===== src/rtl/output_argmax_display.sv =====
// -----------------------------------------------------------------------------
// output_argmax_display
//
// Collects NUM_CLASSES signed output-neuron scores for one inference. The
// scores arrive in class order. The block reports the index of the largest
// score, and ties go to the lowest index. It keeps a 3-digit BCD count of
// completed inferences. A 4-digit multiplexed 7-segment display shows the
// predicted class and that count.
//
// Ports
//   clk, rst_n        : rising-edge clock, asynchronous active-low reset
//   start             : one-cycle request to begin collecting an inference
//   score_valid       : qualifies score; one score accepted per asserted cycle
//   score             : signed Q5.11 score, class 0 first
//   busy              : high while collecting
//   done              : one-cycle pulse when a classification completes
//   class_out         : last predicted class index (held until next result)
//   CA..CG            : active-low segment drives a..g
//   AN                : active-low one-hot digit enables, AN[0] rightmost
//
// Display digits: AN0 = class_out ("-" until the first result after reset),
//                 AN1 = units, AN2 = tens, AN3 = hundreds of the count.
// -----------------------------------------------------------------------------
module output_argmax_display #(
  parameter int SCORE_WIDTH = 16,
  parameter int NUM_CLASSES = 10,
  parameter int REFRESH_DIV = 100000
) (
  input  logic                          clk,
  input  logic                          rst_n,
  input  logic                          start,
  input  logic                          score_valid,
  input  logic signed [SCORE_WIDTH-1:0] score,
  output logic                          busy,
  output logic                          done,
  output logic [3:0]                    class_out,
  output logic                          CA,
  output logic                          CB,
  output logic                          CC,
  output logic                          CD,
  output logic                          CE,
  output logic                          CF,
  output logic                          CG,
  output logic [3:0]                    AN
);

  localparam int IDX_W = (NUM_CLASSES > 1) ? $clog2(NUM_CLASSES) : 1;
  localparam int REF_W = (REFRESH_DIV > 1) ? $clog2(REFRESH_DIV) : 1;
  localparam logic [IDX_W-1:0] LAST_IDX = IDX_W'(NUM_CLASSES - 1);
  localparam logic [REF_W-1:0] REF_LAST = REF_W'(REFRESH_DIV - 1);

  // Active-low {a,b,c,d,e,f,g} patterns
  localparam logic [6:0] SEG_DASH  = 7'b1111110;
  localparam logic [6:0] SEG_BLANK = 7'b1111111;

  typedef enum logic [1:0] {
    IDLE    = 2'd0,
    COLLECT = 2'd1,
    FINISH  = 2'd2
  } state_t;

  state_t                        state;
  logic [IDX_W-1:0]              idx;
  logic signed [SCORE_WIDTH-1:0] best_score;
  logic [IDX_W-1:0]              best_idx;
  logic                          has_result;
  logic [3:0]                    bcd_units;
  logic [3:0]                    bcd_tens;
  logic [3:0]                    bcd_hundreds;

  logic [REF_W-1:0]              ref_cnt;
  logic [1:0]                    digit_sel;

  // The first score always loads. After that only a strictly greater score
  // replaces the best one, so ties keep the earlier (lower) index.
  logic             take;
  logic [IDX_W-1:0] win_idx;

  assign take    = (idx == '0) || (score > best_score);
  assign win_idx = take ? idx : best_idx;

  // ---------------------------------------------------------------------------
  // Collection FSM and inference counter
  // ---------------------------------------------------------------------------
  // NOTE: every register in a clocked block uses <=. Reads in the same block
  // then see the value from before the edge, and no ordering race can occur.
  always_ff @(posedge clk or negedge rst_n) begin
    if (!rst_n) begin
      state        <= IDLE;
      idx          <= '0;
      best_score   <= '0;
      best_idx     <= '0;
      busy         <= 1'b0;
      done         <= 1'b0;
      class_out    <= 4'd0;
      has_result   <= 1'b0;
      bcd_units    <= 4'd0;
      bcd_tens     <= 4'd0;
      bcd_hundreds <= 4'd0;
    end else begin
      done <= 1'b0;
      case (state)
        IDLE: begin
          if (start) begin
            state      <= COLLECT;
            idx        <= '0;
            best_score <= '0;
            best_idx   <= '0;
            busy       <= 1'b1;
          end
        end

        COLLECT: begin
          if (score_valid) begin
            idx <= idx + 1'b1;
            if (take) begin
              best_score <= score;
              best_idx   <= idx;
            end
            if (idx == LAST_IDX) begin
              // The result includes the score accepted on this same edge.
              state      <= FINISH;
              busy       <= 1'b0;
              done       <= 1'b1;
              class_out  <= 4'(win_idx);
              has_result <= 1'b1;
              if (bcd_units == 4'd9) begin
                bcd_units <= 4'd0;
                if (bcd_tens == 4'd9) begin
                  bcd_tens     <= 4'd0;
                  bcd_hundreds <= (bcd_hundreds == 4'd9) ? 4'd0 : bcd_hundreds + 4'd1;
                end else begin
                  bcd_tens <= bcd_tens + 4'd1;
                end
              end else begin
                bcd_units <= bcd_units + 4'd1;
              end
            end
          end
        end

        FINISH: state <= IDLE;

        default: state <= IDLE;
      endcase
    end
  end

  // ---------------------------------------------------------------------------
  // Display refresh: this counter runs free and is independent of the FSM
  // ---------------------------------------------------------------------------
  always_ff @(posedge clk or negedge rst_n) begin
    if (!rst_n) begin
      ref_cnt   <= '0;
      digit_sel <= 2'd0;
    end else if (ref_cnt == REF_LAST) begin
      ref_cnt   <= '0;
      digit_sel <= digit_sel + 2'd1;
    end else begin
      ref_cnt <= ref_cnt + 1'b1;
    end
  end

  function automatic logic [6:0] seg_decode(input logic [3:0] d);
    case (d)
      4'd0:    seg_decode = 7'b0000001;
      4'd1:    seg_decode = 7'b1001111;
      4'd2:    seg_decode = 7'b0010010;
      4'd3:    seg_decode = 7'b0000110;
      4'd4:    seg_decode = 7'b1001100;
      4'd5:    seg_decode = 7'b0100100;
      4'd6:    seg_decode = 7'b0100000;
      4'd7:    seg_decode = 7'b0001111;
      4'd8:    seg_decode = 7'b0000000;
      4'd9:    seg_decode = 7'b0000100;
      default: seg_decode = SEG_BLANK;
    endcase
  endfunction

  logic [6:0] seg;

  // NOTE: every output of this block gets a default value first. Then no path
  // through the case leaves an output unassigned, so no latch is inferred.
  always_comb begin
    AN  = 4'b1111;
    seg = SEG_BLANK;
    case (digit_sel)
      2'd0: begin
        AN  = 4'b1110;
        seg = has_result ? seg_decode(class_out) : SEG_DASH;
      end
      2'd1: begin
        AN  = 4'b1101;
        seg = seg_decode(bcd_units);
      end
      2'd2: begin
        AN  = 4'b1011;
        seg = seg_decode(bcd_tens);
      end
      default: begin
        AN  = 4'b0111;
        seg = seg_decode(bcd_hundreds);
      end
    endcase
  end

  assign {CA, CB, CC, CD, CE, CF, CG} = seg;

endmodule


===== config.mk =====
export PLATFORM = asap7
export DESIGN_NAME = output_argmax_display
export DESIGN_NICKNAME = d
export VERILOG_FILES = /design/src/rtl/output_argmax_display.sv
export SDC_FILE = /design/constraint.sdc
export NUM_CORES = 1
export LEC_CHECK = 0
export ABC_AREA = 1
export BUFFER_PORTS_ARGS = -buffer_cell BUFx2_ASAP7_75t_R
export CELL_PAD_IN_SITES_DETAIL_PLACEMENT = 1
export CELL_PAD_IN_SITES_GLOBAL_PLACEMENT = 1
export CORE_ASPECT_RATIO = 0.75
export CORE_MARGIN = 1
export CORE_UTILIZATION = 45
export CORNER = TC
export CTS_CLUSTER_SIZE = 8
export DETAILED_ROUTE_END_ITERATION = 10
export PLACE_DENSITY_LB_ADDON = 0.1
export SLEW_MARGIN = 20
export SYNTH_ARGS = -nofsm -noshare
export SYNTH_HDL_FRONTEND = slang
export SYNTH_SLANG_ARGS = --single-unit

===== constraint.sdc =====
# times in ps, capacitances in fF
create_clock -name clk -period 430 [get_ports clk]
set_input_delay 86 -clock clk [delete_from_list [all_inputs] [get_ports clk]]
set_output_delay 86 -clock clk [all_outputs]
set_load 3 [all_outputs]

## Yosys cells after proc, flatten, opt, wreduce, memory -nomap -nowiden

Memory sizes are Yosys's and may differ from the RTL's.
Cells that the tools add are included.

| operators by class | value |
|---|---|
| multiplexer cells | 28 |
| reduce and logical (&&, ||, !) cells | 12 |
| shifts and indexed selects | 0 |
| bitwise gates (word level) | 0 |
| add/sub/neg operators | 6 |
| div/mod/pow operators | 0 |
| equal/unequal tests | 12 |
| order comparisons | 1 |
| multiply operators | 0 |

Operator list:

| cell | count |
|---|---|
| 16-bit two-way mux | 3 |
| 16-bit case mux with 2 select lines | 1 |
| 4-bit two-way mux | 7 |
| 7-bit case mux with 3 select lines | 1 |
| 17-bit by 1-bit adder with 17-bit output (second input constant) | 1 |
| 17-bit == test (second input constant) | 1 |
| 17-bit two-way mux | 1 |
| 4-bit by 1-bit adder with 4-bit output (second input constant) | 4 |
| 4-bit == test (second input constant) | 4 |
| 16-bit greater-than comparator | 1 |
| 4-bit case mux with 2 select lines | 2 |
| 4-bit case mux with 3 select lines | 1 |
| 4-bit AND reduction | 3 |
| 3-bit AND reduction | 3 |
| 2-bit inequality test (second input constant) | 4 |
| 7-bit two-way mux | 1 |
| 1-bit two-way mux | 6 |
| 2-bit two-way mux | 3 |
| 5-bit AND reduction | 1 |
| 2-bit by 1-bit == test with 1-bit output (second input constant) | 2 |
| 2-bit logical NOT | 2 |
| 4-bit logical NOT | 1 |
| 2-bit case mux with 2 select lines | 1 |
| 2-bit by 1-bit adder with 2-bit output (second input constant) | 1 |
| other kinds (4) | 4 |

| storage, ports and cells | value |
|---|---|
| memory bits (read-only) | 448 |
| memories | 4 |
| latch bits | 0 |
| bits of input ports | 20 |
| memory bits (writable) | 0 |
| output and inout bits | 17 |
| bits in registers | 64 |

Memories:

| memory | words | bits a word | read ports | clocked after Yosys merged registers in | wr ports | line | text |
|---|---|---|---|---|---|---|---|
| (name not given) | 16 | 7 | 1 | 0 | 0 | 165 | `case (d)` |
| (name not given) | 16 | 7 | 1 | 0 | 0 | 165 |  |
| (name not given) | 16 | 7 | 1 | 0 | 0 | 165 |  |
| (name not given) | 16 | 7 | 1 | 0 | 0 | 165 |  |

## Longest topological paths before layout

Gate-level depths: netlist of run 1.

| depth | value |
|---|---|
| word-level depth | 5 |
| mapped depth | 11 |
| depth with buffers taken out | 10 |

## Least setup slack after synthesis of run 1

Ideal clock, no wire load.

| path | value |
|---|---|
| kind | reg2out |
| from | register class_out[1] |
| to | output port CD |
| required time | 344.0 ps |
| path slack | 90.3 ps |
| stages on the path, launching flop included | 8 |
| arrival time | 253.7 ps |
| cells stage by stage | DFFASRHQNx1 INVx1 OA21x2 OR3x1 AO21x1 OA21x2 NAND2x1 OR3x1 |

| between the ends | value |
|---|---|
| cells in the longest elaborated chain, start to end | 3 |

Ends and longest elaborated chain:

| what | line | text |
|---|---|---|
| start, declared | 36 | `output logic [3:0] class_out,` |
| start signal, assigned | 125 | `class_out <= 4'(win_idx);` |
| memory read 16 x 7 bit | -- |  |
| 7-bit two-way mux | 190 | `seg = has_result ? seg_decode(class_out) : SEG_DASH;` |
| 7-bit case mux with 3 select lines | 187 | `case (digit_sel)` |
| end, declared | 40 | `output logic CD,` |

No other way between the ends.

## Worst setup path after layout of run 1

| path | value |
|---|---|
| from | register bcd_units[1] |
| to | output port CF |

| between the ends | value |
|---|---|
| cells in the longest elaborated chain, start to end | 2 |

Ends and longest elaborated chain:

| what | line | text |
|---|---|---|
| start, declared | 67 | `logic [3:0] bcd_units;` |
| start signal, assigned | 136 | `bcd_units <= bcd_units + 4'd1;` |
| memory read 16 x 7 bit | -- |  |
| 7-bit case mux with 3 select lines | 187 |  |
| end, declared | 42 | `output logic CF,` |

No other way between the ends.

==> results_dict.tcl, run 1 <==
set metrics [dict create \
    grt_pass1_wl_um 2210 \
    critical_path_class "reg -> out" \
    tns_ps 0 \
    avgSynthCellArea_um2 0.130 \
    postCtsSetupRepairBufs 0 \
    fp-row-count 39 \
    syn_inst 534 \
    cpPeakStageDelay_ps 79 \
    routed-wl-m4_um 80 \
    dieWidth_um 16.3 \
    critPathBufInv 2 \
    fin_cells 724 \
    fin_crit_ps 411 \
    holdWs_ps 40.4 \
    route.m3.wl_um 610 \
    synth_xor_area_share_pct 11.7 \
    setup-violations-final 0 \
    hold_class "in -> async" \
    cts.sinks 64 \
    synth_cell_types 35 \
    clock_latency_ps 64 \
    finalInstanceArea_um2 78.3 \
    cp-end-kind "output pin" \
    cts_root_buffer "BUFx4" \
    dpl.hpwl_um 1020 \
    postRouteAntennaNets 0 \
    dp.cells 705 \
    cap_viol_max_count 0 \
    max_freq_mhz 2430 \
    post_cts_resize_count 0 \
    cp_max_fo 6 \
    num_antenna_cells 0 \
    path_delay_family "simple AND/OR/NAND/NOR gates" \
    synth-simple-area-share_pct 29.2 \
    die_area_um2 208 \
    grt_remaining_overflow 0 \
    post-place-ws_ps 63.8 \
    r2r_cells 9 \
    nets 661 \
    grt_usage_pct 8.27 \
    cp.arrival_ps 325 \
    wl_m2_um 608 \
    finalClockSkew_ps 4.22 \
    worst_slack_ps 18.9 \
    htree_levels 3 \
    vias 4673 \
    cts_made_buffers 9 \
    status "finished, final reports clean" \
    clkSlewWorstSetupHoldPaths_ps 23 \
    crit_chain "NAND2x1 > NOR2x1 > INVx1 > NAND2x1 > NOR2x1 > OR4x1 > BUFx2" \
    mappedNetlistArea_um2 69.3 \
    via_per_inst 6.45 \
    gp_congestion 0.546 \
    fp.dieH_um 12.7 \
    cp_slowest_cell "DFFASRHQNx1" \
    drive_above_1_share_pct 26.2 \
    startpoint "bcd_units[1]" \
    p_leak_nw 56.6 \
    grt_pass1_vias 4576 \
    route.detailed.drc 0 \
    hold_viol 0 \
    portBuffers 36 \
    start_util_pct 46.2 \
    grt_max_degree 35 \
    ir_drop_mv 3.49 \
    cp-start-kind "flip-flop" \
    core_area_um2 150 \
    ys.warnings.count 1 \
    dpl_cell_area_um2 76.4 \
    power_density_nw_per_um2 11600 \
    worstReg2RegStart "state[0]" \
    cp.depth 7 \
    fin_crit_sh_pct 95.6 \
    synth_comb_area_leader "simple AND/OR/NAND/NOR gates" \
    ys_seq_elements 64 \
    synth_compound_area_share_pct 15.9 \
    ios 37 \
    syn_to_final_growth_pct 13.0 \
    drv_slew 0 \
    wire_per_inst_um 1.83 \
    drtIter0Drc 58 \
    ys_seq_area_share_pct 35.0 \
    wirelength_um 1330 \
    clk_path_buf_depth 2 \
    synthAdderAreaFrac_pct 0.947 \
    cts_tree "built" \
    crit_required_ps 344 \
    total_power_uw 908 \
    rsz0062_at_grt "false" \
    utilization_pct 52.2 \
    max_slew_margin_pct 50.7 \
    tightest_slew_ps 158 \
    dr.pass1.iters 3 \
    cts-hold-fix-buffers 0 \
]
## power by group
group	leakage (nW)	switching (mW)	total, mW	internal (mW)
sequential	10.6	0.0561	0.258	0.202
clock	1.93	0.0722	0.125	0.0523
combinational	44.2	0.300	0.525	0.225
total	56.6	0.429	0.908	0.480
## Yosys cell counts
| master | n | area [um^2] |
|---|---|---|
| OR2x2 | 1 | 0.0875 |
| AOI211x1 | 1 | 0.175 |
| BUFx12f | 1 | 0.262 |
| NOR2x1 | 44 | 3.85 |
| XNOR2x1 | 6 | 1.05 |
| NAND2x2 | 18 | 2.62 |
| TIEHIx1 | 1 | 0.0437 |
| BUFx6f | 1 | 0.146 |
| AOI21x1 | 13 | 1.52 |
| AND2x2 | 17 | 1.49 |
| MAJx2 | 5 | 0.656 |
| AOI22x1 | 1 | 0.146 |
| INVx1 | 87 | 3.81 |
| XOR2x2 | 36 | 5.77 |
| NAND3x1 | 1 | 0.160 |
| NAND2x1 | 66 | 5.77 |
| NOR3x2 | 1 | 0.292 |
| XNOR2x2 | 8 | 1.28 |
| AND5x1 | 1 | 0.117 |
| OR3x1 | 15 | 1.31 |
| AND4x1 | 2 | 0.204 |
| AO21x1 | 22 | 1.92 |
| OAI21x1 | 36 | 4.20 |
| BUFx3 | 2 | 0.175 |
| OR4x1 | 4 | 0.408 |
| NOR3x1 | 2 | 0.321 |
| INVx2 | 2 | 0.117 |
| DFFASRHQNx1 | 64 | 24.3 |
| OA211x2 | 2 | 0.233 |
| OA21x2 | 19 | 1.94 |
| AO32x1 | 5 | 0.583 |
| AO221x1 | 1 | 0.146 |
| AND3x1 | 41 | 3.59 |
| BUFx2 | 7 | 0.510 |
| AO22x1 | 1 | 0.131 |
## logic make-up after synthesis
family | Yosys count
other cells | 1
fa+ha+maj | 5
buf+inv | 100
flops | 64
xor+xnor | 50
compound gates | 101
simple gates | 213
## path summary, 6_finish.rpt
kind | slack [ps] | endpoint
worst max-delay path | 19 | CF
worst min-delay path | 40 | best_score[5]
worst max register to register | 70 | idx[3]
worst min register to register | 55 | ref_cnt[0]
max in group asynchronous | 293 | ref_cnt[11]
min in group clk | 55 | ref_cnt[0]
## metal layers
metal / vias up / global-route usage (%) / part of all wire (%)
M7: - / 0 / 0
M1: 1841 / - / -
M3: 150 / 15.3 / 46
M6: 0 / 0 / 0
M5: 0 / 1.88 / 2.0
M2: 2656 / 21.0 / 46
M4: 26 / 2.48 / 6.0
## worst register-to-register path, stage by stage, from the launching register on
cell	delay, ps
DFFASRHQNx1	89
INVx2	18
AND2x2	32
NAND2x1	29
AND2x2	52
INVx1	31
AND3x1	36
INVx1	15
NAND2x1	13
AND3x1	27
## registers in the layout (all words and copies together) (netlist names)
signal and count:
bcd_units 4, ref_cnt 17, busy 1, has_result 1, bcd_hundreds 4, bcd_tens 4
best_idx 4, class_out 4, best_score 16, digit_sel 2, state 2, done 1
idx 4
## layout by cell type (no fill, tap or decap), drive strengths merged, types with 17 or more instances in the layout
cell       count
INV           95
XOR2          36
NOR2          44
TIEHI         64
OA21          19
AND3          41
AO21          22
AND2          17
OAI21         36
DFFASRHQN     64
NAND2         84
BUF           54
## cell type report
type	instances	area, um^2
Tie cell	64	2.80
Timing Repair Buffer	44	3.44
Clock inverter	6	0.525
Clock buffer	10	1.09
Inverter	89	3.92
Sequential cell	64	24.3
Tap cell	78	2.27
Fill cell	1059	71.8
Multi-Input combinational cell	369	40.0
Power figures use the tool's default switching activity.
==> run 2: changes to the inputs <==
--- a/config.mk
+++ b/config.mk
@@ -11,7 +11,7 @@
 export CELL_PAD_IN_SITES_GLOBAL_PLACEMENT = 1
 export CORE_ASPECT_RATIO = 0.75
 export CORE_MARGIN = 1
-export CORE_UTILIZATION = 45
+export CORE_UTILIZATION = 49
 export CORNER = TC
 export CTS_CLUSTER_SIZE = 8
 export DETAILED_ROUTE_END_ITERATION = 10
==> run 2 against run 1 <==
  * Cell area shrank 0.15%
  * Register-to-register slack gained 12 ps
  * Hold slack lost 0.48 ps
  * Highest routed layer unchanged
  * Fmax is essentially flat
  * Sequential share of layout area is essentially flat
  * Clock skew grew 0.068 ps
  * Non-clock buffer count shrank 1
==> results_dict.tcl, run 2 (synthesis results as in run 1) <==
set metrics [dict create \
    wirelength_um 1340 \
    r2r_slack_ps 82 \
    vias 4818 \
    clock_latency_ps 64 \
    cts_root_buffer "BUFx4" \
    grt_usage_pct 8.92 \
    critical_path_class "reg -> out" \
    fin_cells 719 \
    path_delay_family "simple AND/OR/NAND/NOR gates" \
    postRouteAntennaNets 0 \
    cp_max_fo 5 \
    gp_congestion 0.557 \
    cp_slowest_cell "DFFASRHQNx1" \
    via_per_inst 6.70 \
    fin_crit_sh_pct 95.7 \
    cap_viol_max_count 0 \
    nets 660 \
    layout_common_cells "86 x INVx1, 66 x NAND2x1, 64 x DFFASRHQNx1, 64 x TIEHIx1, 44 x NOR2x1" \
    regMostFlops "ref_cnt" \
    worst_slack_ps 18.7 \
    setup-violations-final 0 \
    post-place-ws_ps 66.8 \
    max_slew_margin_pct 51.6 \
    hold_class "in -> async" \
    drtIter0Drc 96 \
    ir_drop_mv 3.85 \
    largest_reg_flops 17 \
    dr.pass1.iters 4 \
    critPathBufInv 2 \
    core_area_um2 136 \
    utilization_pct 57.3 \
    clkSlewWorstSetupHoldPaths_ps 22 \
    start_util_pct 50.8 \
    power_density_nw_per_um2 11700 \
    max_freq_mhz 2430 \
    wire_per_inst_um 1.86 \
    drive_above_1_share_pct 26.2 \
    cts.sinks 64 \
    finalClockSkew_ps 4.28 \
    fin_crit_ps 411 \
    crit_chain "AND2x2 > INVx1 > AO21x1 > AND3x1 > AOI22x1 > NAND2x1 > OR3x1 > BUFx2" \
    cts_made_buffers 9 \
    route.detailed.drc 0 \
    cpPeakStageDelay_ps 79 \
    htree_levels 3 \
    hold_viol 0 \
    grt_remaining_overflow 0 \
    reg.largest.list "ref_cnt x17, best_score x16" \
    fp.dieH_um 12.3 \
    grt_pass1_wl_um 2210 \
    dieWidth_um 15.7 \
    cts_tree "built" \
    dpl.hpwl_um 1030 \
    die_area_um2 193 \
    grt_pass1_vias 4645 \
    fill_cells 1052 \
    num_antenna_cells 0 \
    ios 37 \
    p_leak_nw 56.7 \
    rsz0062_at_grt "false" \
    tns_ps 0 \
    cp.arrival_ps 325 \
    final_common_cell "INVx1" \
    clk_path_buf_depth 2 \
    status "finished, final reports clean" \
    fp-row-count 37 \
    cp-end-kind "output pin" \
    crit_required_ps 344 \
    dpl_cell_area_um2 76.3 \
    cp-start-kind "flip-flop" \
    grt_max_degree 35 \
    portBuffers 36 \
    tightest_slew_ps 155 \
    dp.cells 701 \
    drv_slew 0 \
    syn_to_final_growth_pct 12.8 \
    finalInstanceArea_um2 78.2 \
]
-- run 2: power by group --
part / total [mW] / switching [mW] / internal, mW
registers: 0.260 / 0.0573 / 0.202
logic: 0.525 / 0.302 / 0.224
clock network: 0.129 / 0.0681 / 0.0612
total: 0.915 / 0.427 / 0.487
-- run 2: worst register-to-register path, delay by kind of cell, from the launching register on --
kind / cells / stage delay (ps)
buf+inv: 3 / 62
flops: 1 / 87
simple gates: 6 / 185
-- run 2: stage by stage --
stage,total power [mW],hold slack [ps]
finish,0.915,39.9
global route,0.953,37.6
CTS,0.915,41.6
detailed placement,0.786,53.2
global placement,0.776,52.1
floorplan,0.719,50.9
-- run 2: repair_timing --
action                                  4_1_cts  5_1_grt
endpoints found under the hold margin         0        0
hold buffers                                  0        0
endpoints found under the setup margin        0        4
setup buffers                                 0        2
gates resized for setup                       0        1
-- run 2: final timing paths --
| path | startpoint | end | cells past startpoint |
|---|---|---|---|
| min | rst_n | best_score[5] | 1 |
| min reg2reg | ref_cnt[0] | ref_cnt[0] | 0 |
| max reg2reg | state[0] | idx[3] | 9 |
| min in group clk | ref_cnt[0] | ref_cnt[0] | 0 |
| max in group asynchronous | rst_n | bcd_hundreds[2] | 2 |
| max | bcd_tens[1] | CD | 8 |
-- run 2: layout make-up --
class | instances | area (um^2) | area share [%]
well taps | 74 | 2.16 | 2.76
tie cells | 64 | 2.80 | 3.58
flip-flops and latches | 64 | 24.3 | 31.0
clock inverters | 4 | 0.321 | 0.410
multi-input cells | 369 | 40.0 | 51.1
clock buffers | 12 | 1.37 | 1.75
repair buffers | 43 | 3.35 | 4.29
inverters | 89 | 3.94 | 5.04
-- run 2: layer usage --
| layer | share of wire [%] | track usage [%] | wire length, um | up-vias |
|---|---|---|---|---|
| M6 | 0 | 0 | 0 | 0 |
| M4 | 7.5 | 2.50 | 101 | 30 |
| M1 | - | - | - | 1840 |
| M3 | 46 | 16.6 | 613 | 205 |
| M5 | 2.3 | 2.02 | 31 | 0 |
| M7 | 0 | 0 | 0 | - |
| M2 | 44 | 22.7 | 594 | 2743 |
